The PDK used here is ASAP7 with modified .lib files: the timing, capacitance and power values were changed, while the .lef, .gds and wire RC files are unchanged. All results below are for the modified .lib, and differ from what the original PDK gives.

$ cat config.mk
export PLATFORM = asap7
export DESIGN_NAME = register_file
export DESIGN_NICKNAME = d
export VERILOG_FILES = /design/src/rtl/cr16_pkg.sv /design/src/rtl/register_cell.sv /design/src/rtl/register_file.sv
export SDC_FILE = /design/constraint.sdc
export NUM_CORES = 1
export LEC_CHECK = 0
export BC_NLDM_LIB_FILES = /design/modified/asap7sc7p5t_AO_RVT_FF_nldm_211120.lib /design/modified/asap7sc7p5t_INVBUF_RVT_FF_nldm_220122.lib /design/modified/asap7sc7p5t_OA_RVT_FF_nldm_211120.lib /design/modified/asap7sc7p5t_SIMPLE_RVT_FF_nldm_211120.lib /design/modified/asap7sc7p5t_SEQ_RVT_FF_nldm_220123.lib
export BUFFER_PORTS_ARGS = -buffer_cell BUFx4_ASAP7_75t_R
export CAP_MARGIN = 0
export CORE_MARGIN = 0.75
export CORE_UTILIZATION = 65
export CORNER = BC
export DETAILED_ROUTE_END_ITERATION = 8
export PLACE_DENSITY = 0.9
export SLEW_MARGIN = 5
export SYNTH_ARGS = -nofsm -noshare
export SYNTH_HDL_FRONTEND = slang
export SYNTH_SLANG_ARGS = --single-unit
$ cat constraint.sdc
# times in ps, capacitances in fF
create_clock -name clk -period 1720 [get_ports clk]
set_input_delay 86 -clock clk [delete_from_list [all_inputs] [get_ports clk]]
set_output_delay 86 -clock clk [all_outputs]
set_load 3 [all_outputs]
$ cat src/rtl/cr16_pkg.sv
// cr16_pkg: processor-wide word type and register-file size defaults.
`default_nettype none

package cr16_pkg;

   localparam int CR16_DATA_WIDTH = 16;
   localparam int CR16_REG_COUNT  = 16;
   localparam int CR16_ADDR_WIDTH = $clog2(CR16_REG_COUNT);

   typedef logic [CR16_DATA_WIDTH-1:0] cr16_word_t;

endpackage : cr16_pkg

`default_nettype wire

$ cat src/rtl/register_cell.sv
// register_cell: one WIDTH-bit storage word with load enable and asynchronous clear.
`default_nettype none

module register_cell
   import cr16_pkg::*;
#(
   parameter int WIDTH = CR16_DATA_WIDTH
) (
   input  logic             clk,
   input  logic             rst,
   input  logic             en_i,
   input  logic [WIDTH-1:0] d_i,
   output logic [WIDTH-1:0] q_o
);

   logic [WIDTH-1:0] data_q;

   always_ff @(posedge clk or posedge rst) begin
      if (rst) begin
         data_q <= '0;
      end else if (en_i) begin
         data_q <= d_i;
      end
   end

   assign q_o = data_q;

endmodule : register_cell

`default_nettype wire

$ cat src/rtl/register_file.sv
// register_file: one write port, two registered read ports; REGFILE_BYPASS_EN
// forwards a same-cycle write to the reads, otherwise reads see the old value.
`default_nettype none

module register_file
   import cr16_pkg::*;
#(
   parameter int DATA_WIDTH = CR16_DATA_WIDTH,
   parameter int REG_COUNT  = CR16_REG_COUNT,
   parameter int ADDR_WIDTH = CR16_ADDR_WIDTH
) (
   input  logic                  clk,
   input  logic                  rst,
   input  logic                  wr_en,
   input  logic [ADDR_WIDTH-1:0] wr_addr,
   input  logic [DATA_WIDTH-1:0] wr_data,
   input  logic [ADDR_WIDTH-1:0] rd_addr_a,
   input  logic [ADDR_WIDTH-1:0] rd_addr_b,
   output logic [DATA_WIDTH-1:0] rd_data_a,
   output logic [DATA_WIDTH-1:0] rd_data_b,
   output logic                  rd_valid
);

   logic [DATA_WIDTH-1:0] w_cell_q [REG_COUNT];
   logic [REG_COUNT-1:0]  w_cell_en;
   logic [DATA_WIDTH-1:0] w_mux_a;
   logic [DATA_WIDTH-1:0] w_mux_b;
   logic                  w_fwd_a;
   logic                  w_fwd_b;
   logic [DATA_WIDTH-1:0] rd_data_a_d;
   logic [DATA_WIDTH-1:0] rd_data_b_d;
   logic [DATA_WIDTH-1:0] rd_data_a_q;
   logic [DATA_WIDTH-1:0] rd_data_b_q;
   logic                  rd_valid_q;

   // An out-of-range wr_addr matches no cell, so the write is dropped.
   for (genvar gi = 0; gi < REG_COUNT; gi++) begin : g_cells
      assign w_cell_en[gi] = wr_en && (wr_addr == ADDR_WIDTH'(gi));

      register_cell #(
         .WIDTH (DATA_WIDTH)
      ) u_cell (
         .clk  (clk),
         .rst  (rst),
         .en_i (w_cell_en[gi]),
         .d_i  (wr_data),
         .q_o  (w_cell_q[gi])
      );
   end

   // Unmatched (out-of-range) read indices fall through to zero.
   always_comb begin
      w_mux_a = '0;
      w_mux_b = '0;
      for (int i = 0; i < REG_COUNT; i++) begin
         if (rd_addr_a == ADDR_WIDTH'(i)) begin
            w_mux_a = w_cell_q[i];
         end
         if (rd_addr_b == ADDR_WIDTH'(i)) begin
            w_mux_b = w_cell_q[i];
         end
      end
   end

`ifdef REGFILE_BYPASS_EN
   assign w_fwd_a = (|w_cell_en) && (wr_addr == rd_addr_a);
   assign w_fwd_b = (|w_cell_en) && (wr_addr == rd_addr_b);
`else
   assign w_fwd_a = 1'b0;
   assign w_fwd_b = 1'b0;
`endif

   assign rd_data_a_d = w_fwd_a ? wr_data : w_mux_a;
   assign rd_data_b_d = w_fwd_b ? wr_data : w_mux_b;

   always_ff @(posedge clk or posedge rst) begin
      if (rst) begin
         rd_data_a_q <= '0;
         rd_data_b_q <= '0;
         rd_valid_q  <= 1'b0;
      end else begin
         rd_data_a_q <= rd_data_a_d;
         rd_data_b_q <= rd_data_b_d;
         rd_valid_q  <= 1'b1;
      end
   end

   assign rd_data_a = rd_data_a_q;
   assign rd_data_b = rd_data_b_q;
   assign rd_valid  = rd_valid_q;

endmodule : register_file

`default_nettype wire

$ cat asap7_excerpts/config.mk
# Some lines of asap7/config.mk
# A value set with ?= is a default, which the design's own settings replace.
export DONT_USE_CELLS          = *x1p*_ASAP7* *xp*_ASAP7*
export DONT_USE_CELLS          += SDF* ICG*
export IO_PLACER_H             ?= M4
export IO_PLACER_V             ?= M5
export MIN_ROUTING_LAYER       ?= M2
export MIN_CLK_ROUTING_LAYER   ?= M4
export MAX_ROUTING_LAYER       ?= M7
$ cat asap7_excerpts/tech.lef
# Some lines of asap7/lef/asap7_tech_1x_201209.lef
LAYER M1
  TYPE ROUTING ;
  DIRECTION VERTICAL ;
  PITCH 0.036 ;
  WIDTH 0.018 ;
END M1
LAYER M2
  TYPE ROUTING ;
  DIRECTION HORIZONTAL ;
  WIDTH 0.018 ;
  PITCH 0.045 0.036 ;
END M2
LAYER M3
  TYPE ROUTING ;
  DIRECTION VERTICAL ;
  PITCH 0.036 ;
  WIDTH 0.018 ;
END M3
LAYER M4
  TYPE ROUTING ;
  DIRECTION HORIZONTAL ;
  PITCH 0.048 ;
  WIDTH 0.024 ;
END M4
LAYER M5
  TYPE ROUTING ;
  DIRECTION VERTICAL ;
  PITCH 0.048 ;
  WIDTH 0.024 ;
END M5
LAYER M6
  TYPE ROUTING ;
  DIRECTION HORIZONTAL ;
  PITCH 0.064 ;
  WIDTH 0.032 ;
END M6
LAYER M7
  TYPE ROUTING ;
  DIRECTION VERTICAL ;
  PITCH 0.064 ;
  WIDTH 0.032 ;
  TYPE ROUTING ;
  DIRECTION VERTICAL ;
END M7
# Some lines of asap7/lef/asap7sc7p5t_28_R_1x_220121a.lef
SITE asap7sc7p5t
  CLASS CORE ;
  SIZE 0.054 BY 0.270 ;
END asap7sc7p5t
$ cat asap7_excerpts/setRC.tcl
# Some lines of asap7/setRC.tcl
# kohm/um and fF/um, for estimates until the routed wires are extracted.
set_layer_rc -layer M2 -resistance 4.62311E-02 -capacitance 1.84542E-01
set_layer_rc -layer M3 -resistance 3.63251E-02 -capacitance 1.53955E-01
set_layer_rc -layer M4 -resistance 2.03083E-02 -capacitance 1.89434E-01
set_layer_rc -layer M5 -resistance 1.93005E-02 -capacitance 1.71593E-01
set_layer_rc -layer M6 -resistance 1.18619E-02 -capacitance 1.76146E-01
set_layer_rc -layer M7 -resistance 1.25311E-02 -capacitance 1.47030E-01
set_wire_rc -signal -resistance 3.23151E-02 -capacitance 1.73323E-01
set_wire_rc -clock -resistance 5.13971E-02 -capacitance 1.44549E-01
$ cat asap7_excerpts/modified/cells.lib
/* modified .lib: these are not the original PDK's values */
/* An excerpt, not the whole library; the values are the modified ones that the flow read. Cells:
   for some kinds of gate, the type with the most instances after synthesis of run 1. It also covers
   part of the worst setup path after synthesis of run 1. Some of that path's arcs have their delay
   table, with only the index points near the path's slews and loads. Where several tables fit an
   arc's edges, the slowest sets its delay; tables that set no delay on this path are left out. The
   other tables are samples, cut to their first index points. All files have the units and
   conditions of the first. Other cells, attributes and tables are omitted. */
/* /design/modified/asap7sc7p5t_AO_RVT_FF_nldm_211120.lib (modified) */
library (asap7sc7p5t_AO_RVT_FF_nldm_211120) {
  delay_model : table_lookup;
  capacitive_load_unit (1,ff);
  leakage_power_unit : "1pW";
  time_unit : "1ps";
  voltage_unit : "1V";
  input_threshold_pct_fall : 50;
  input_threshold_pct_rise : 50;
  nom_voltage : 0.77;
  output_threshold_pct_fall : 50;
  output_threshold_pct_rise : 50;
  slew_lower_threshold_pct_fall : 10;
  slew_lower_threshold_pct_rise : 10;
  slew_upper_threshold_pct_fall : 90;
  slew_upper_threshold_pct_rise : 90;
  lu_table_template (delay_template_7x7_x1) {
    variable_1 : input_net_transition;
    variable_2 : total_output_net_capacitance;
  }
  cell (AO21x1_ASAP7_75t_R) {
    area : 0.08748;
    leakage_power () {
      value : 54.9501;
    }
    pin (Y) {
      direction : output;
      function : "(A1 * A2) + (B)";
      timing () {
        related_pin : "B";
        timing_sense : positive_unate;
        timing_type : combinational;
        when : "(!A1 * A2)";
        cell_fall (delay_template_7x7_x1) {
          index_1 ("10, 20");
          index_2 ("0.72, 1.44");
          values ( \
            "24.3121, 27.611", \
            "27.4658, 30.7975" \
          );
        }
      }
    }
    pin (A1) {
      direction : input;
      capacitance : 0.551807;
      rise_capacitance : 0.551807;
      fall_capacitance : 0.544321;
    }
    pin (A2) {
      direction : input;
      capacitance : 0.564414;
      rise_capacitance : 0.564414;
      fall_capacitance : 0.564261;
    }
    pin (B) {
      direction : input;
      capacitance : 0.564672;
      rise_capacitance : 0.557868;
      fall_capacitance : 0.564672;
    }
  }
}
/* /design/modified/asap7sc7p5t_INVBUF_RVT_FF_nldm_220122.lib (modified) */
library (asap7sc7p5t_INVBUF_RVT_FF_nldm_211120) {
  lu_table_template (delay_template_7x7_x1) {
    variable_1 : input_net_transition;
    variable_2 : total_output_net_capacitance;
  }
  cell (BUFx2_ASAP7_75t_R) {
    area : 0.0729;
    leakage_power () {
      value : 60.0152;
    }
    pin (Y) {
      direction : output;
      function : "A";
    }
    pin (A) {
      direction : input;
      capacitance : 0.496256;
      rise_capacitance : 0.496256;
      fall_capacitance : 0.495967;
    }
  }
  cell (BUFx3_ASAP7_75t_R) {
    area : 0.08748;
    pin (Y) {
      direction : output;
      function : "A";
      timing () {
        related_pin : "A";
        timing_sense : positive_unate;
        timing_type : combinational;
        cell_fall (delay_template_7x7_x1) {
          index_1 ("10, 20");
          index_2 ("2.88, 5.76, 11.52");
          values ( \
            "17.2489, 20.2836, 25.6592", \
            "20.6991, 23.7395, 29.1294" \
          );
        }
      }
    }
    pin (A) {
      direction : input;
      capacitance : 0.596421;
      rise_capacitance : 0.596295;
      fall_capacitance : 0.596421;
    }
  }
  cell (BUFx6f_ASAP7_75t_R) {
    area : 0.1458;
    pin (Y) {
      direction : output;
      function : "A";
      timing () {
        related_pin : "A";
        timing_sense : positive_unate;
        timing_type : combinational;
        cell_rise (delay_template_7x7_x1) {
          index_1 ("5, 10");
          index_2 ("2.88, 5.76, 11.52");
          values ( \
            "12.5212, 14.4237, 17.7137", \
            "14.2858, 16.1787, 19.4402" \
          );
        }
      }
    }
    pin (A) {
      direction : input;
      capacitance : 1.14652;
      rise_capacitance : 1.14652;
      fall_capacitance : 1.14347;
    }
  }
  cell (INVx1_ASAP7_75t_R) {
    area : 0.04374;
    leakage_power () {
      value : 20.222;
    }
    pin (Y) {
      direction : output;
      function : "!A";
    }
    pin (A) {
      direction : input;
      capacitance : 0.50595;
      rise_capacitance : 0.505922;
      fall_capacitance : 0.50595;
    }
  }
  cell (INVx4_ASAP7_75t_R) {
    area : 0.08748;
    pin (Y) {
      direction : output;
      function : "!A";
      timing () {
        related_pin : "A";
        timing_sense : negative_unate;
        timing_type : combinational;
        cell_fall (delay_template_7x7_x1) {
          index_1 ("10, 20, 40");
          index_2 ("2.88, 5.76");
          values ( \
            "7.48866, 10.3364", \
            "9.41173, 13.1266", \
            "11.7763, 16.7948" \
          );
        }
      }
    }
    pin (A) {
      direction : input;
      capacitance : 1.91904;
      rise_capacitance : 1.91904;
      fall_capacitance : 1.91631;
    }
  }
}
/* /design/modified/asap7sc7p5t_OA_RVT_FF_nldm_211120.lib (modified) */
library (asap7sc7p5t_OA_RVT_FF_nldm_211120) {
  lu_table_template (delay_template_7x7_x1) {
    variable_1 : input_net_transition;
    variable_2 : total_output_net_capacitance;
  }
  power_lut_template (power_template_7x7_x1) {
    variable_1 : input_transition_time;
    variable_2 : total_output_net_capacitance;
  }
  cell (OA21x2_ASAP7_75t_R) {
    area : 0.10206;
    leakage_power () {
      value : 147.991;
    }
    pin (Y) {
      direction : output;
      function : "(A1 * B) + (A2 * B)";
      internal_power () {
        related_pin : "B";
        when : "(!A1 * A2)";
        rise_power (power_template_7x7_x1) {
          index_1 ("5, 10, 20");
          index_2 ("1.44, 2.88");
          values ( \
            "0.137082, 0.143426", \
            "0.133357, 0.13928", \
            "0.130354, 0.134593" \
          );
        }
      }
    }
    pin (A1) {
      direction : input;
      capacitance : 0.457584;
      rise_capacitance : 0.451489;
      fall_capacitance : 0.457584;
    }
    pin (A2) {
      direction : input;
      capacitance : 0.479883;
      rise_capacitance : 0.479883;
      fall_capacitance : 0.479832;
    }
    pin (B) {
      direction : input;
      capacitance : 0.470878;
      rise_capacitance : 0.470878;
      fall_capacitance : 0.465646;
    }
  }
  cell (OAI21x1_ASAP7_75t_R) {
    area : 0.11664;
    pin (Y) {
      direction : output;
      function : "(!A1 * !A2) + (!B)";
      timing () {
        related_pin : "B";
        timing_sense : negative_unate;
        timing_type : combinational;
        when : "(!A1 * A2)";
        cell_rise (delay_template_7x7_x1) {
          index_1 ("10, 20, 40");
          index_2 ("0.72, 1.44, 2.88");
          values ( \
            "6.11658, 7.50215, 9.79648", \
            "7.95976, 9.84437, 12.842", \
            "10.4618, 13.0245, 17.1135" \
          );
        }
      }
    }
    pin (A1) {
      direction : input;
      capacitance : 0.917015;
      rise_capacitance : 0.917015;
      fall_capacitance : 0.906441;
    }
    pin (A2) {
      direction : input;
      capacitance : 0.798401;
      rise_capacitance : 0.797431;
      fall_capacitance : 0.798401;
    }
    pin (B) {
      direction : input;
      capacitance : 1.02038;
      rise_capacitance : 1.01992;
      fall_capacitance : 1.02038;
    }
  }
}
/* /design/modified/asap7sc7p5t_SIMPLE_RVT_FF_nldm_211120.lib (modified) */
library (asap7sc7p5t_SIMPLE_RVT_FF_nldm_250407) {
  lu_table_template (delay_template_7x7) {
    variable_1 : input_net_transition;
    variable_2 : total_output_net_capacitance;
  }
  power_lut_template (power_template_7x7) {
    variable_1 : input_transition_time;
    variable_2 : total_output_net_capacitance;
  }
  cell (AND2x2_ASAP7_75t_R) {
    area : 0.08748;
    cell_leakage_power : 110.581;
    leakage_power () {
      value : 110.581;
    }
    pin (Y) {
      direction : output;
      function : "(A * B)";
      timing () {
        related_pin : "A";
        timing_sense : positive_unate;
        timing_type : combinational;
        cell_rise (delay_template_7x7) {
          index_1 ("5, 10, 20");
          index_2 ("1.44, 2.88");
          values ( \
            "14.5132, 16.9983", \
            "15.4819, 17.9646", \
            "17.2108, 19.7066" \
          );
        }
      }
    }
    pin (A) {
      direction : input;
      capacitance : 0.480698;
      rise_capacitance : 0.480698;
      fall_capacitance : 0.471101;
    }
    pin (B) {
      direction : input;
      capacitance : 0.490459;
      rise_capacitance : 0.489718;
      fall_capacitance : 0.490459;
    }
  }
  cell (NAND2x1_ASAP7_75t_R) {
    area : 0.08748;
    cell_leakage_power : 54.0369;
    leakage_power () {
      value : 54.0369;
    }
    pin (Y) {
      direction : output;
      function : "(!A) + (!B)";
      timing () {
        related_pin : "A";
        timing_sense : negative_unate;
        timing_type : combinational;
        cell_rise (delay_template_7x7) {
          index_1 ("5, 10, 20");
          index_2 ("0.72, 1.44, 2.88");
          values ( \
            "10.4692, 13.1722, 18.4266", \
            "12.6819, 15.4011, 20.6912", \
            "16.5973, 19.8327, 25.3314" \
          );
        }
      }
      internal_power () {
        related_pin : "B";
        rise_power (power_template_7x7) {
          index_1 ("5, 10, 20");
          index_2 ("0.72, 1.44, 2.88");
          values ( \
            "0.186474, 0.203877, 0.219799", \
            "0.170076, 0.185174, 0.202735", \
            "0.164278, 0.17331, 0.185428" \
          );
        }
      }
    }
    pin (A) {
      direction : input;
      capacitance : 0.960292;
      rise_capacitance : 0.960292;
      fall_capacitance : 0.930326;
    }
    pin (B) {
      direction : input;
      capacitance : 0.961689;
      rise_capacitance : 0.960257;
      fall_capacitance : 0.961689;
    }
  }
  cell (NOR2x1_ASAP7_75t_R) {
    area : 0.08748;
    cell_leakage_power : 44.9554;
    leakage_power () {
      value : 44.9554;
    }
    pin (Y) {
      direction : output;
      function : "(!A * !B)";
      timing () {
        related_pin : "A";
        timing_sense : negative_unate;
        timing_type : combinational;
        cell_rise (delay_template_7x7) {
          index_1 ("5, 10");
          index_2 ("0.72, 1.44");
          values ( \
            "8.71783, 11.145", \
            "10.2837, 12.7884" \
          );
        }
      }
    }
    pin (A) {
      direction : input;
      capacitance : 1.07855;
      rise_capacitance : 1.04222;
      fall_capacitance : 1.07855;
    }
    pin (B) {
      direction : input;
      capacitance : 1.09315;
      rise_capacitance : 1.09315;
      fall_capacitance : 1.09121;
    }
  }
  cell (OR3x1_ASAP7_75t_R) {
    area : 0.08748;
    cell_leakage_power : 52.4208;
    leakage_power () {
      value : 52.4208;
    }
    pin (Y) {
      direction : output;
      function : "(A) + (B) + (C)";
    }
    pin (A) {
      direction : input;
      capacitance : 0.568715;
      rise_capacitance : 0.568715;
      fall_capacitance : 0.567646;
    }
    pin (B) {
      direction : input;
      capacitance : 0.533473;
      rise_capacitance : 0.52327;
      fall_capacitance : 0.533473;
    }
    pin (C) {
      direction : input;
      capacitance : 0.562253;
      rise_capacitance : 0.550852;
      fall_capacitance : 0.562253;
    }
  }
  cell (OR3x2_ASAP7_75t_R) {
    area : 0.10206;
    pin (Y) {
      direction : output;
      function : "(A) + (B) + (C)";
      timing () {
        related_pin : "A";
        timing_sense : positive_unate;
        timing_type : combinational;
        cell_fall (delay_template_7x7) {
          index_1 ("5, 10, 20, 40");
          index_2 ("1.44, 2.88, 5.76");
          values ( \
            "22.2821, 25.1443, 29.7774", \
            "23.4771, 26.3303, 30.9651", \
            "26.2707, 29.1179, 33.7451", \
            "31.6398, 34.5411, 39.1829" \
          );
        }
      }
    }
    pin (A) {
      direction : input;
      capacitance : 0.569477;
      rise_capacitance : 0.569477;
      fall_capacitance : 0.568576;
    }
    pin (B) {
      direction : input;
      capacitance : 0.533427;
      rise_capacitance : 0.523124;
      fall_capacitance : 0.533427;
    }
    pin (C) {
      direction : input;
      capacitance : 0.559765;
      rise_capacitance : 0.54842;
      fall_capacitance : 0.559765;
    }
  }
  cell (OR4x1_ASAP7_75t_R) {
    area : 0.10206;
    pin (Y) {
      direction : output;
      function : "(A) + (B) + (C) + (D)";
      timing () {
        related_pin : "C";
        timing_sense : positive_unate;
        timing_type : combinational;
        cell_rise (delay_template_7x7) {
          index_1 ("10, 20");
          index_2 ("0.72, 1.44, 2.88");
          values ( \
            "12.2647, 14.3302, 18.2011", \
            "14.5856, 16.6781, 20.5594" \
          );
        }
      }
    }
    pin (A) {
      direction : input;
      capacitance : 0.571529;
      rise_capacitance : 0.571529;
      fall_capacitance : 0.570181;
    }
    pin (B) {
      direction : input;
      capacitance : 0.533871;
      rise_capacitance : 0.523865;
      fall_capacitance : 0.533871;
    }
    pin (C) {
      direction : input;
      capacitance : 0.532731;
      rise_capacitance : 0.521709;
      fall_capacitance : 0.532731;
    }
    pin (D) {
      direction : input;
      capacitance : 0.548485;
      rise_capacitance : 0.536503;
      fall_capacitance : 0.548485;
    }
  }
  cell (TIEHIx1_ASAP7_75t_R) {
    area : 0.04374;
    cell_leakage_power : 0.795658;
    leakage_power () {
      value : 0.795658;
    }
    pin (H) {
      direction : output;
      function : "1";
    }
  }
}
/* /design/modified/asap7sc7p5t_SEQ_RVT_FF_nldm_220123.lib (modified) */
library (asap7sc7p5t_SEQ_RVT_FF_nldm_220123) {
  lu_table_template (delay_template_7x7) {
    variable_1 : input_net_transition;
    variable_2 : total_output_net_capacitance;
  }
  power_lut_template (passive_power_template_7x1) {
    variable_1 : input_transition_time;
  }
  cell (DFFASRHQNx1_ASAP7_75t_R) {
    area : 0.37908;
    leakage_power () {
      value : 247.872;
    }
    pin (QN) {
      direction : output;
      function : "IQN";
      timing () {
        related_pin : "CLK";
        timing_sense : non_unate;
        timing_type : rising_edge;
        cell_rise (delay_template_7x7) {
          index_1 ("5, 10");
          index_2 ("0.72, 1.44, 2.88");
          values ( \
            "57.263, 62.7375, 71.7734", \
            "59.6115, 65.1016, 74.1418" \
          );
        }
      }
    }
    pin (CLK) {
      direction : input;
      capacitance : 0.417616;
      rise_capacitance : 0.417616;
      fall_capacitance : 0.417455;
      internal_power () {
        when : "(!D * !RESETN * !SETN * !QN)";
        rise_power (passive_power_template_7x1) {
          index_1 ("5, 10, 20");
          values ( \
            "0.26091, 0.257135, 0.253478" \
          );
        }
      }
    }
    pin (D) {
      direction : input;
      capacitance : 0.517446;
      rise_capacitance : 0.517446;
      fall_capacitance : 0.515024;
    }
    pin (RESETN) {
      direction : input;
      capacitance : 0.666414;
      rise_capacitance : 0.666414;
      fall_capacitance : 0.664251;
    }
    pin (SETN) {
      direction : input;
      capacitance : 0.966502;
      rise_capacitance : 0.964551;
      fall_capacitance : 0.966502;
    }
    ff (IQN,IQNN) {
      clear : "!SETN";
      clocked_on : "CLK";
      next_state : "!D";
      preset : "!RESETN";
    }
  }
}
(results with the modified .lib)
# Cells and area after synthesis of run 1, for the excerpt's cell types
# synth_cell_usage
cell_type,n,area_um2
OA21x2,351,35.823
NAND2x1,315,27.556
DFFASRHQNx1,289,109.554
BUFx2,109,7.946
AO21x1,92,8.048
OR3x1,58,5.074
INVx1,54,2.362
AND2x2,41,3.587
OAI21x1,31,3.616
OR4x1,28,2.858
BUFx3,14,1.225
NOR2x1,14,1.225
BUFx6f,9,1.312
INVx4,2,0.175
OR3x2,1,0.102
TIEHIx1,1,0.044
types not in the excerpt (16),242,31.959
total,1651,242.465

# Slew, load and delay along the worst setup path after synthesis of run 1
# OpenSTA, ideal clock, no wires.
# synth_launch
path_type,in2reg
input_arrival_ps,86.0
# synth_arcs
cell_type,pins,edges,input_transition_ps,output_load_fF,arc_delay_ps
BUFx6f,A->Y,rise->rise,0.0,7.13,13.5
INVx4,A->Y,rise->fall,11.7,4.39,9.4
OR3x2,A->Y,fall->fall,11.1,4.00,28.4
BUFx3,A->Y,fall->fall,16.4,5.65,22.4
AO21x1,B->Y,fall->fall,14.3,1.02,27.0
OAI21x1,B->Y,fall->rise,14.0,0.39,6.1
AO32x1,B2->Y,rise->rise,15.9,0.52,27.0
OR4x1,C->Y,rise->rise,13.5,0.52,12.5
# synth_path_end
arrival_ps,232.3
t_required_ps,1697.3
path_slack_ps,1465.0

(results with the modified .lib)
==> flow_summary_export.csv, run 1 <==
group,metric,value,unit
yosys,synthSimpleGateAreaFrac,18.0,%
pwr,power.density,2370,nW/µm²
yosys,synth_area,242,µm²
critical_path,critPathArrivalTime,460,ps
yosys,synth_xor_area_share,0,%
floorplan,io_pins,64,
yosys,synth.distinct_cells,32,
min_path,hp-class,"primary input to asynchronous set/reset pin",
critical_path,r2r_slack,1495,ps
floorplan,die_h,20.8,µm
yosys,ys_seq_area_share,45.2,%
sta,tightest_slew,284,ps
sta,slew_violations,0,
yosys,yosysMostFrequentCell,"OA21x2",
clocking,path_clk_slew,12,ps
final_layout,fin_cells,2066,
placed_design,dp.cells,2010,
clocking,cts-root-buf,"BUFx4",
floorplan,core_area,370,µm²
critical_path,r2r_end,"rd_data_b[5]",
placed_design,port_buffers,63,
route,wl_per_cell,3.11,µm
route,detail_route.first_pass.iterations,7,
global_routing,grtUsageTotal,17.8,%
global_routing,use_m3,35.7,%
final_layout,drive_gt1_share,32.5,%
yosys,synth_comb_area_leader,"compound AO/OA/AOI/OAI gates",
sta,hold_viol,0,
placed_design,place.detailed.hpwl,4200,µm
floorplan,std_cell_rows,71,
critical_path,crit_type,"primary input to flop",
clocking,cts_tree,"built",
floorplan,fp.dieW,20.8,µm
yosys,synth_cells,1651,
placed_design,gp_congestion,0.621,
clocking,clkLatencyLatePin,82,ps
sta,fin_skew,4.88,ps
global_routing,global_route.peak_usage_layer,"M2",
final_layout,antennaDiodeCount,0,
clocking,cts_resized,0,
pwr,p_leak,141,nW
yosys,synth-async-reset-ratio,100,%
route,ant_nets,0,
clocking,cts_made_buffers,35,
critical_path,end_kind,"flop",
yosys,synthFlopType,"DFFASRHQNx1",
sta,finalCritPeriodShare,22.4,%
global_routing,grt_pass1_vias,16000,
flow_run,maxCapViolCount,0,
final_layout,nFillCells,1781,
global_routing,grt.overflow.total,0,
yosys,yosys_warnings,1,
yosys,synth_top_area_share,45.2,%
sta,setup_viol,0,
yosys,synth_area_per_cell,0.147,µm²
final_layout,area_growth,8.41,%
route,drc_errors,0,
sta,tns,0,ps
global_routing,grtUsagem2,39.3,%
route,drtIter0Drc,698,
yosys,synth_top_area_cell,"DFFASRHQNx1",
sta,timing.slew.headroom,11.3,%
sta,fin_crit,386,ps
pwr,vdd_drop_max,0.755,mV
critical_path,rr_startpoint,"g_cells[3].u_cell.q_o[5]",
clocking,clock-sinks,289,
clocking,cts_max_path_buffers,3,
floorplan,start_util,65.6,%
critical_path,required,1794,ps
route,num_vias,18600,
yosys,synth_top_cells_by_count,"OA21x2, NAND2x1, DFFASRHQNx1",
global_routing,grtUsagem4,7.07,%
clocking,holdBufCountCts,0,
floorplan,die-area,433,µm²
route,drt_wl_total,6430,µm
sta,rsz0062_at_grt,"false",
critical_path,crit_fanout,61,
critical_path,cp-start-kind,"primary input",
yosys,synthAdderAreaFrac,0,%
critical_path,reg2reg_depth,6,
clocking,htree_levels,2,
route,via_per_inst,8.98,
yosys,synth_seq_cells,289,
final_layout,final_nets,1936,
run_status,status,"completed",
global_routing,grt_pass1_wl,9460,µm
sta,max_freq,2590,MHz
global_routing,grt_max_degree,129,
clocking,cts_setup_buffers,0,
yosys,yosys-top-cells-area,"DFFASRHQNx1, OA21x2, NAND2x1",
yosys,synth_compound_area_share,30.8,%
-- layout make-up --
type                    instances  area, µm²  area share (%)
well taps                     142       4.14            1.58
repair buffers                 68       6.98            2.66
multi-input cells            1161        119            45.1
flip-flops and latches        289        110            41.7
inverters                      60       2.80            1.06
tie cells                     290       12.7            4.83
clock buffers                  56       8.16            3.11
-- kinds of logic after synthesis --
kind of cell | Yosys count
flops | 289
compound gates | 668
simple gates | 493
buf+inv | 200
other cells | 1
-- worst max-delay path by stage --
stage | start | endpoint | slack [ps] | cells past startpoint
floorplan | rst | g_cells[0].u_cell.q_o[0] | 1061 | 1
global placement | rd_addr_a[0] | rd_data_a[3] | 1286 | 7
detailed placement | rd_addr_a[0] | rd_data_a[3] | 1280 | 7
CTS | rd_addr_a[0] | rd_data_a[3] | 1364 | 7
global route | rd_addr_a[0] | rd_data_a[3] | 1345 | 7
finish | rd_addr_a[0] | rd_data_a[3] | 1334 | 7
-- sequential cells by signal (all words and copies together) (netlist names) --
signal,cells
g_cells.u_cell.q_o,256
rd_data_a,16
rd_data_b,16
rd_valid,1
-- metal layers --
layer	part of all wire [%]	wire, µm
M4	19	1250
M3	49	3160
M5	4.5	291
M7	0.047	3
M2	26	1690
M6	0.36	23
-- worst max-delay path: stages --
cell	delay, ps
BUFx4	44
INVx4	82
AND4x1	92
AOI21x1	29
AO221x1	43
OA211x2	24
OR3x1	20
-- through the flow --
stage	setup WS [ps]	power, mW	cell area [µm²]	hold WS [ps]	util, %
4_1_cts	1364	0.617	263	25.9	71.1
2_1_floorplan	1061	0.417	255	66.7	-
3_3_place_gp	1286	0.441	255	69.6	68.9
3_5_place_dp	1280	0.445	255	69.4	68.9
6_report	1334	0.623	263	22.5	71.1
5_1_grt	1345	0.638	263	21.0	71.1
-- layout by cell type, fill, tap and decap left out, drive strengths merged, types with 31 or more instances in the layout --
cell and instances:
AND2 41, AO21 92, BUF 124, DFFASRHQN 289
INV 60, NAND2 315, OA21 351, OA222 31
OAI21 31, OAI22 57, OR3 59, TIEHI 290
-- report_power, final --
| part | internal, mW | switching (mW) |
|---|---|---|
| clock | 0.0969 | 0.0791 |
| sequential | 0.239 | 0.0522 |
| combinational | 0.0777 | 0.0773 |
(Power assumes the default switching activity.)
==> inputs of run 2 (changes only) <==
--- a/config.mk
+++ b/config.mk
@@ -9,10 +9,10 @@
 export BUFFER_PORTS_ARGS = -buffer_cell BUFx4_ASAP7_75t_R
 export CAP_MARGIN = 0
 export CORE_MARGIN = 0.75
-export CORE_UTILIZATION = 65
+export CORE_UTILIZATION = 63
 export CORNER = BC
 export DETAILED_ROUTE_END_ITERATION = 8
-export PLACE_DENSITY = 0.9
+export PLACE_DENSITY = 0.88
 export SLEW_MARGIN = 5
 export SYNTH_ARGS = -nofsm -noshare
 export SYNTH_HDL_FRONTEND = slang
==> constraint.sdc (replaced) <==
# times in ps, capacitances in fF
create_clock -name clk -period 390 [get_ports clk]
set_input_delay 19.5 -clock clk [delete_from_list [all_inputs] [get_ports clk]]
set_output_delay 19.5 -clock clk [all_outputs]
set_load 3 [all_outputs]
(results with the modified .lib)
==> run 2 against run 1 <==
Utilization down 0.20 points. Critical path type is now flop to flop. Wire length grew 1.7%. Design area is 2.8% higher. Power grew to 4.6 times the previous value. Critical endpoint is now rd_data_b[5]. Clock skew increased by 3.4 ps. The run now ends with hold timing unresolved. Clock power increased to 4.8 times the previous value. Critical path depth is 1 lower. Register-to-register slack lost 1300 ps.
==> flow_summary_export.csv, run 2 (same netlist as run 1, synthesis figures left out) <==
group,metric,value,unit
min_path,hp-class,"primary input to asynchronous set/reset pin",
pwr,internal-power,1.89,mW
clocking,cts_tree,"built",
sta,holdWs,-1.47,ps
route,detail_route.first_pass.iterations,6,
flow_run,maxCapViolCount,0,
clocking,clock-sinks,289,
sta,max_freq,4390,MHz
route,via_per_inst,8.78,
sta,setup_ws,162,ps
sta,tns,0,ps
sta,fin_crit,228,ps
floorplan,io_pins,64,
critical_path,required,450,ps
clocking,cts_max_path_buffers,3,
sta,hold_viol,1,
floorplan,std_cell_rows,72,
final_layout,final_cell_mix,"OA21x2, NAND2x1, TIEHIx1",
placed_design,pre_cts_ws,102,ps
final_layout,nFillCells,1787,
route,drtIter0Drc,672,
critical_path,critPathArrivalTime,288,ps
critical_path,end_kind,"flop",
placed_design,port_buffers,63,
sta,tightest_slew,235,ps
global_routing,grt.overflow.total,0,
final_layout,final_nets,2015,
sta,timing.slew.headroom,26.6,%
pwr,switching_share,33.4,%
placed_design,place.detailed.hpwl,4400,µm
clocking,clkLatencyLatePin,83,ps
route,num_vias,18900,
sta,finalCritPeriodShare,58.4,%
final_layout,largest_reg_flops,256,
critical_path,crit_type,"flop to flop",
route,drt_wl_total,6540,µm
critical_path,slowest_delay,77,ps
critical_path,cp_top_family,"compound AO/OA/AOI/OAI gates",
floorplan,start_util,63.6,%
final_layout,antennaDiodeCount,0,
sta,fin_skew,8.32,ps
critical_path,path_cells,"AND2x2, AO21x1, OA222x2, OA211x2, OA21x2, OAI21x1",
sta,slew_violations,0,
pwr,total_power,2.84,mW
critical_path,crit_start,"g_cells[3].u_cell.q_o[5]",
clocking,htree_levels,2,
pwr,pwr-share-comb,24.5,%
route,wl_per_cell,3.04,µm
critical_path,crit_fanout,3,
final_layout,final_common_cell,"OA21x2",
critical_path,cp-start-kind,"flop",
clocking,cts_made_buffers,36,
floorplan,die_h,21.1,µm
final_layout,drive_gt1_share,35.3,%
sta,setup_viol,0,
floorplan,core_area,381,µm²
critical_path,slowest_stage,"DFFASRHQNx1",
clocking,cts-root-buf,"BUFx4",
route,drc_errors,0,
critical_path,critPathBufInv,0,
pwr,vdd_drop_max,3.64,mV
floorplan,fp.dieW,21.1,µm
global_routing,grt_pass1_wl,9600,µm
sta,rsz0062_at_grt,"false",
route,ant_nets,0,
final_layout,fin_util,70.9,%
global_routing,grt_pass1_vias,16100,
global_routing,grt_max_degree,100,
clocking,path_clk_slew,12,ps
floorplan,die-area,446,µm²
pwr,p_leak,145,nW
pwr,p_clk_share,29.8,%
global_routing,grtUsageTotal,17.2,%
run_status,status,"finished, violations left",
pwr,power_switching,0.950,mW
pwr,power.density,10500,nW/µm²
placed_design,gp_congestion,0.631,
final_layout,area_growth,11.5,%
critical_path,r2r_slack,162,ps
pwr,p_seq_share,45.7,%
critical_path,rr_startpoint,"g_cells[3].u_cell.q_o[5]",
run_status,violations,"hold timing",
-- run 2: layout make-up --
class / instances / area [µm²] / area share [%]
multi-input combinational: 1161 / 119 / 43.9
sequential: 289 / 110 / 40.5
timing repair buffer: 146 / 13.1 / 4.85
tie: 290 / 12.7 / 4.69
clock buffer: 58 / 9.04 / 3.34
tap: 144 / 4.20 / 1.55
inverter: 60 / 2.84 / 1.05
clock inverter: 4 / 0.321 / 0.119
-- run 2: repair_timing --
action                                 CTS  global route
setup buffers                            0             0
hold buffers                            54             4
endpoints found under the hold margin  355            14
-- run 2: tightest hold or removal path, stage by stage --
cell	delay (ps)
BUFx2	11
BUFx2	13
BUFx4	19
BUFx2	17
INVx6	10
BUFx8	31
-- run 2: path summary, 6_finish.rpt --
kind | to | cells after the start
worst max-delay path | rd_data_b[5] | 6
worst min-delay path | g_cells[14].u_cell.q_o[4] | 6
worst max register to register | rd_data_b[5] | 6
worst min register to register | g_cells[6].u_cell.q_o[10] | 2
max in group asynchronous | g_cells[3].u_cell.q_o[0] | 6
min in group clk | g_cells[15].u_cell.q_o[10] | 4
-- run 2: power groups by stage --
stage                     clock (mW)  combinational (mW)  sequential (mW)
after floorplan                    0               0.560             1.26
after global placement             0               0.652             1.30
after detailed placement           0               0.666             1.30
after CTS                      0.844               0.683             1.29
after global routing           0.880               0.725             1.31
final                          0.848               0.696             1.30
-- run 2: metal layers --
| metal | wire (µm) | global-route usage [%] | vias up |
|---|---|---|---|
| M7 | 4 | 0.113 | - |
| M6 | 11 | 0.0420 | 2 |
| M5 | 223 | 4.23 | 14 |
| M4 | 1350 | 6.95 | 261 |
| M3 | 3180 | 34.6 | 2318 |
| M2 | 1770 | 39.1 | 10100 |
| M1 | - | - | 6223 |
-- run 2: per-stage QoR --
stage               area, µm²  cells
floorplan                 255   1940
global placement          257   2032
detailed placement        257   2032
CTS                       270   2148
global route              270   2152
finish                    270   2152
==> inputs of run 3 (changes only) <==
--- a/config.mk
+++ b/config.mk
@@ -9,10 +9,10 @@
 export BUFFER_PORTS_ARGS = -buffer_cell BUFx4_ASAP7_75t_R
 export CAP_MARGIN = 0
 export CORE_MARGIN = 0.75
-export CORE_UTILIZATION = 63
+export CORE_UTILIZATION = 57
 export CORNER = BC
 export DETAILED_ROUTE_END_ITERATION = 8
-export PLACE_DENSITY = 0.88
+export PLACE_DENSITY = 0.84
 export SLEW_MARGIN = 5
 export SYNTH_ARGS = -nofsm -noshare
 export SYNTH_HDL_FRONTEND = slang
==> constraint.sdc (replaced) <==
# times in ps, capacitances in fF
create_clock -name clk -period 194 [get_ports clk]
set_input_delay 9.7 -clock clk [delete_from_list [all_inputs] [get_ports clk]]
set_output_delay 9.7 -clock clk [all_outputs]
set_load 3 [all_outputs]
(results with the modified .lib)
==> run 3 against run 2 <==
The run ends with setup timing unresolved. Largest power group unchanged. Worst setup slack got worse by 190 ps. Via count rose by 6.8%. Hold slack improved by 3.9 ps. Highest routed layer is now M6. Sequential share of layout area fell by 3.8 points. Power rose by 110%. Design area rose by 10%.
==> flow_summary_export.csv, run 3 (same netlist as run 1, synthesis figures left out) <==
group,metric,value,unit
final_layout,final_nets,2303,
critical_path,crit_fanout,2,
final_layout,final_cell_mix,"OA21x2, NAND2x1, TIEHIx1",
final_layout,area_growth,23.1,%
pwr,p_leak,165,nW
run_status,status,"finished, violations left",
critical_path,cp-start-kind,"flop",
clocking,htree_levels,2,
pwr,vdd_drop_max,9.20,mV
route,ant_nets,0,
route,wl_m4,1260,µm
floorplan,die-area,489,µm²
route,num_vias,20200,
global_routing,grtUsageTotal,17.1,%
global_routing,grt.overflow.total,0,
route,drt-m2-wl,1950,µm
route,via_per_inst,8.27,
sta,rsz0062_at_grt,"true",
critical_path,crit_type,"flop to flop",
placed_design,port_buffers,63,
flow_run,maxCapViolCount,0,
min_path,hp-class,"primary input to flop",
sta,setup_viol,32,
pwr,p_seq_share,42.1,%
final_layout,final_common_cell,"OA21x2",
sta,fin_crit,219,ps
route,wl_per_cell,2.85,µm
placed_design,place.detailed.hpwl,5060,µm
global_routing,grt_max_degree,52,
pwr,internal-power,4.03,mW
clocking,cts_tree,"built",
critical_path,end_kind,"flop",
sta,slew_violations,0,
clocking,cts_made_buffers,36,
route,drc_errors,0,
critical_path,endpoint,"rd_data_b[7]",
sta,hold_viol,0,
sta,tightest_slew,119,ps
route,m3_length,3490,µm
floorplan,std_cell_rows,76,
sta,holdWs,2.47,ps
final_layout,antennaDiodeCount,0,
pwr,p_clk_share,27.7,%
clocking,cts_max_path_buffers,3,
critical_path,r2r_slack,-25,ps
run_status,violations,"setup timing",
placed_design,gp_congestion,0.672,
placed_design,pre_cts_ws,-18.6,ps
global_routing,grt_pass1_vias,17600,
final_layout,largest_reg_flops,256,
final_layout,drive_gt1_share,43.5,%
floorplan,io_pins,64,
floorplan,start_util,57.4,%
sta,setup_ws,-24.6,ps
pwr,total_power,6.02,mW
global_routing,grt_pass1_wl,10300,µm
sta,finalCritPeriodShare,113,%
sta,max_freq,4570,MHz
floorplan,die_h,22.1,µm
pwr,power_switching,1.99,mW
floorplan,core_area,422,µm²
route,drt_wl_total,6960,µm
critical_path,critPathArrivalTime,277,ps
critical_path,rr_startpoint,"g_cells[3].u_cell.q_o[7]",
pwr,power.density,20200,nW/µm²
clocking,clkLatencyLatePin,82,ps
sta,timing.slew.headroom,62.8,%
critical_path,r2r_end,"rd_data_b[7]",
clocking,path_clk_slew,13,ps
pwr,switching_share,33.1,%
clocking,cts-root-buf,"BUFx4",
critical_path,required,253,ps
critical_path,crit_start,"g_cells[3].u_cell.q_o[7]",
critical_path,reg2reg_depth,6,
route,drtIter0Drc,616,
pwr,pwr-share-comb,30.2,%
sta,fin_skew,4.48,ps
route,detail_route.first_pass.iterations,7,
floorplan,fp.dieW,22.1,µm
clocking,clock-sinks,289,
[run 3: cell types whose count changed in the layout (fill, tap and decap cells not counted), moves of 2 or more]
cell / before / now
BUFx6f: 3 / 57
BUFx4: 68 / 46
BUFx3: 22 / 236
BUFx4f: 0 / 21
NOR2x1: 14 / 9
BUFx2: 66 / 86
BUFx8: 42 / 38
INVx3: 3 / 1
NOR2x2: 0 / 5
[run 3: stage by stage]
step | instance area [µm²] | instances | TNS, ps | utilization, %
CTS | 298 | 2434 | -259 | 70.5
finish | 299 | 2441 | -300 | 70.7
floorplan | 255 | 1940 | -53.0 | -
global placement | 282 | 2288 | -324 | 66.7
global route | 299 | 2441 | -472 | 70.7
detailed placement | 282 | 2288 | -357 | 66.7
[run 3: what timing repair did]
action,CTS,global route
setup endpoints to repair,42,51
hold buffers,78,1
gates cloned,0,0
resized for setup,19,11
pin swaps,57,29
setup buffers,13,6
endpoints found under the hold margin,545,1
[run 3: worst min path at each step]
stage / slack [ps] / end / cells past startpoint / start
after CTS: 0.9 / rd_data_a[5] / 5 / rd_addr_a[1]
after global placement: 18 / g_cells[13].u_cell.q_o[1] / 2 / rst
after floorplan: 10 / g_cells[10].u_cell.q_o[9] / 1 / wr_data[9]
after global routing: 0.2 / g_cells[3].u_cell.q_o[15] / 5 / wr_data[15]
final: 2 / g_cells[10].u_cell.q_o[7] / 5 / wr_data[7]
after detailed placement: 18 / g_cells[13].u_cell.q_o[1] / 2 / rst
[run 3: per-layer routing]
metal  global-route usage, %  vias up  part of all wire, %
M1                         -     6792                    -
M2                      38.5    10900                   28
M6                         0        0                 0.30
M3                      36.0     2189                   50
M5                      3.60       15                  3.3
M4                      5.93      261                   18
M7                         0        -                    0
[run 3: power groups by stage]
stage          logic, mW  registers (mW)  clock network, mW
4_1_cts             1.77            2.52               1.65
2_1_floorplan       1.13            2.53                  0
3_5_place_dp        1.68            2.55                  0
5_1_grt             1.89            2.55               1.73
3_3_place_gp        1.65            2.54                  0
6_report            1.82            2.53               1.67
[run 3: cell type report]
type,instances,area (µm²)
Fill cell,1948,124
Clock buffer,54,8.69
Sequential cell,289,110
Timing Repair Buffer,434,41.3
Multi-Input combinational cell,1161,119
Tap cell,152,4.43
Tie cell,290,12.7
Inverter,60,2.86
Clock inverter,1,0.0729
[run 3: worst max-delay path: stages (launching register included)]
cell and delay (ps):
DFFASRHQNx1 70, AND2x2 22, AO21x1 24, OA222x2 23, OA211x2 28, OA21x2 19
OAI21x1 9
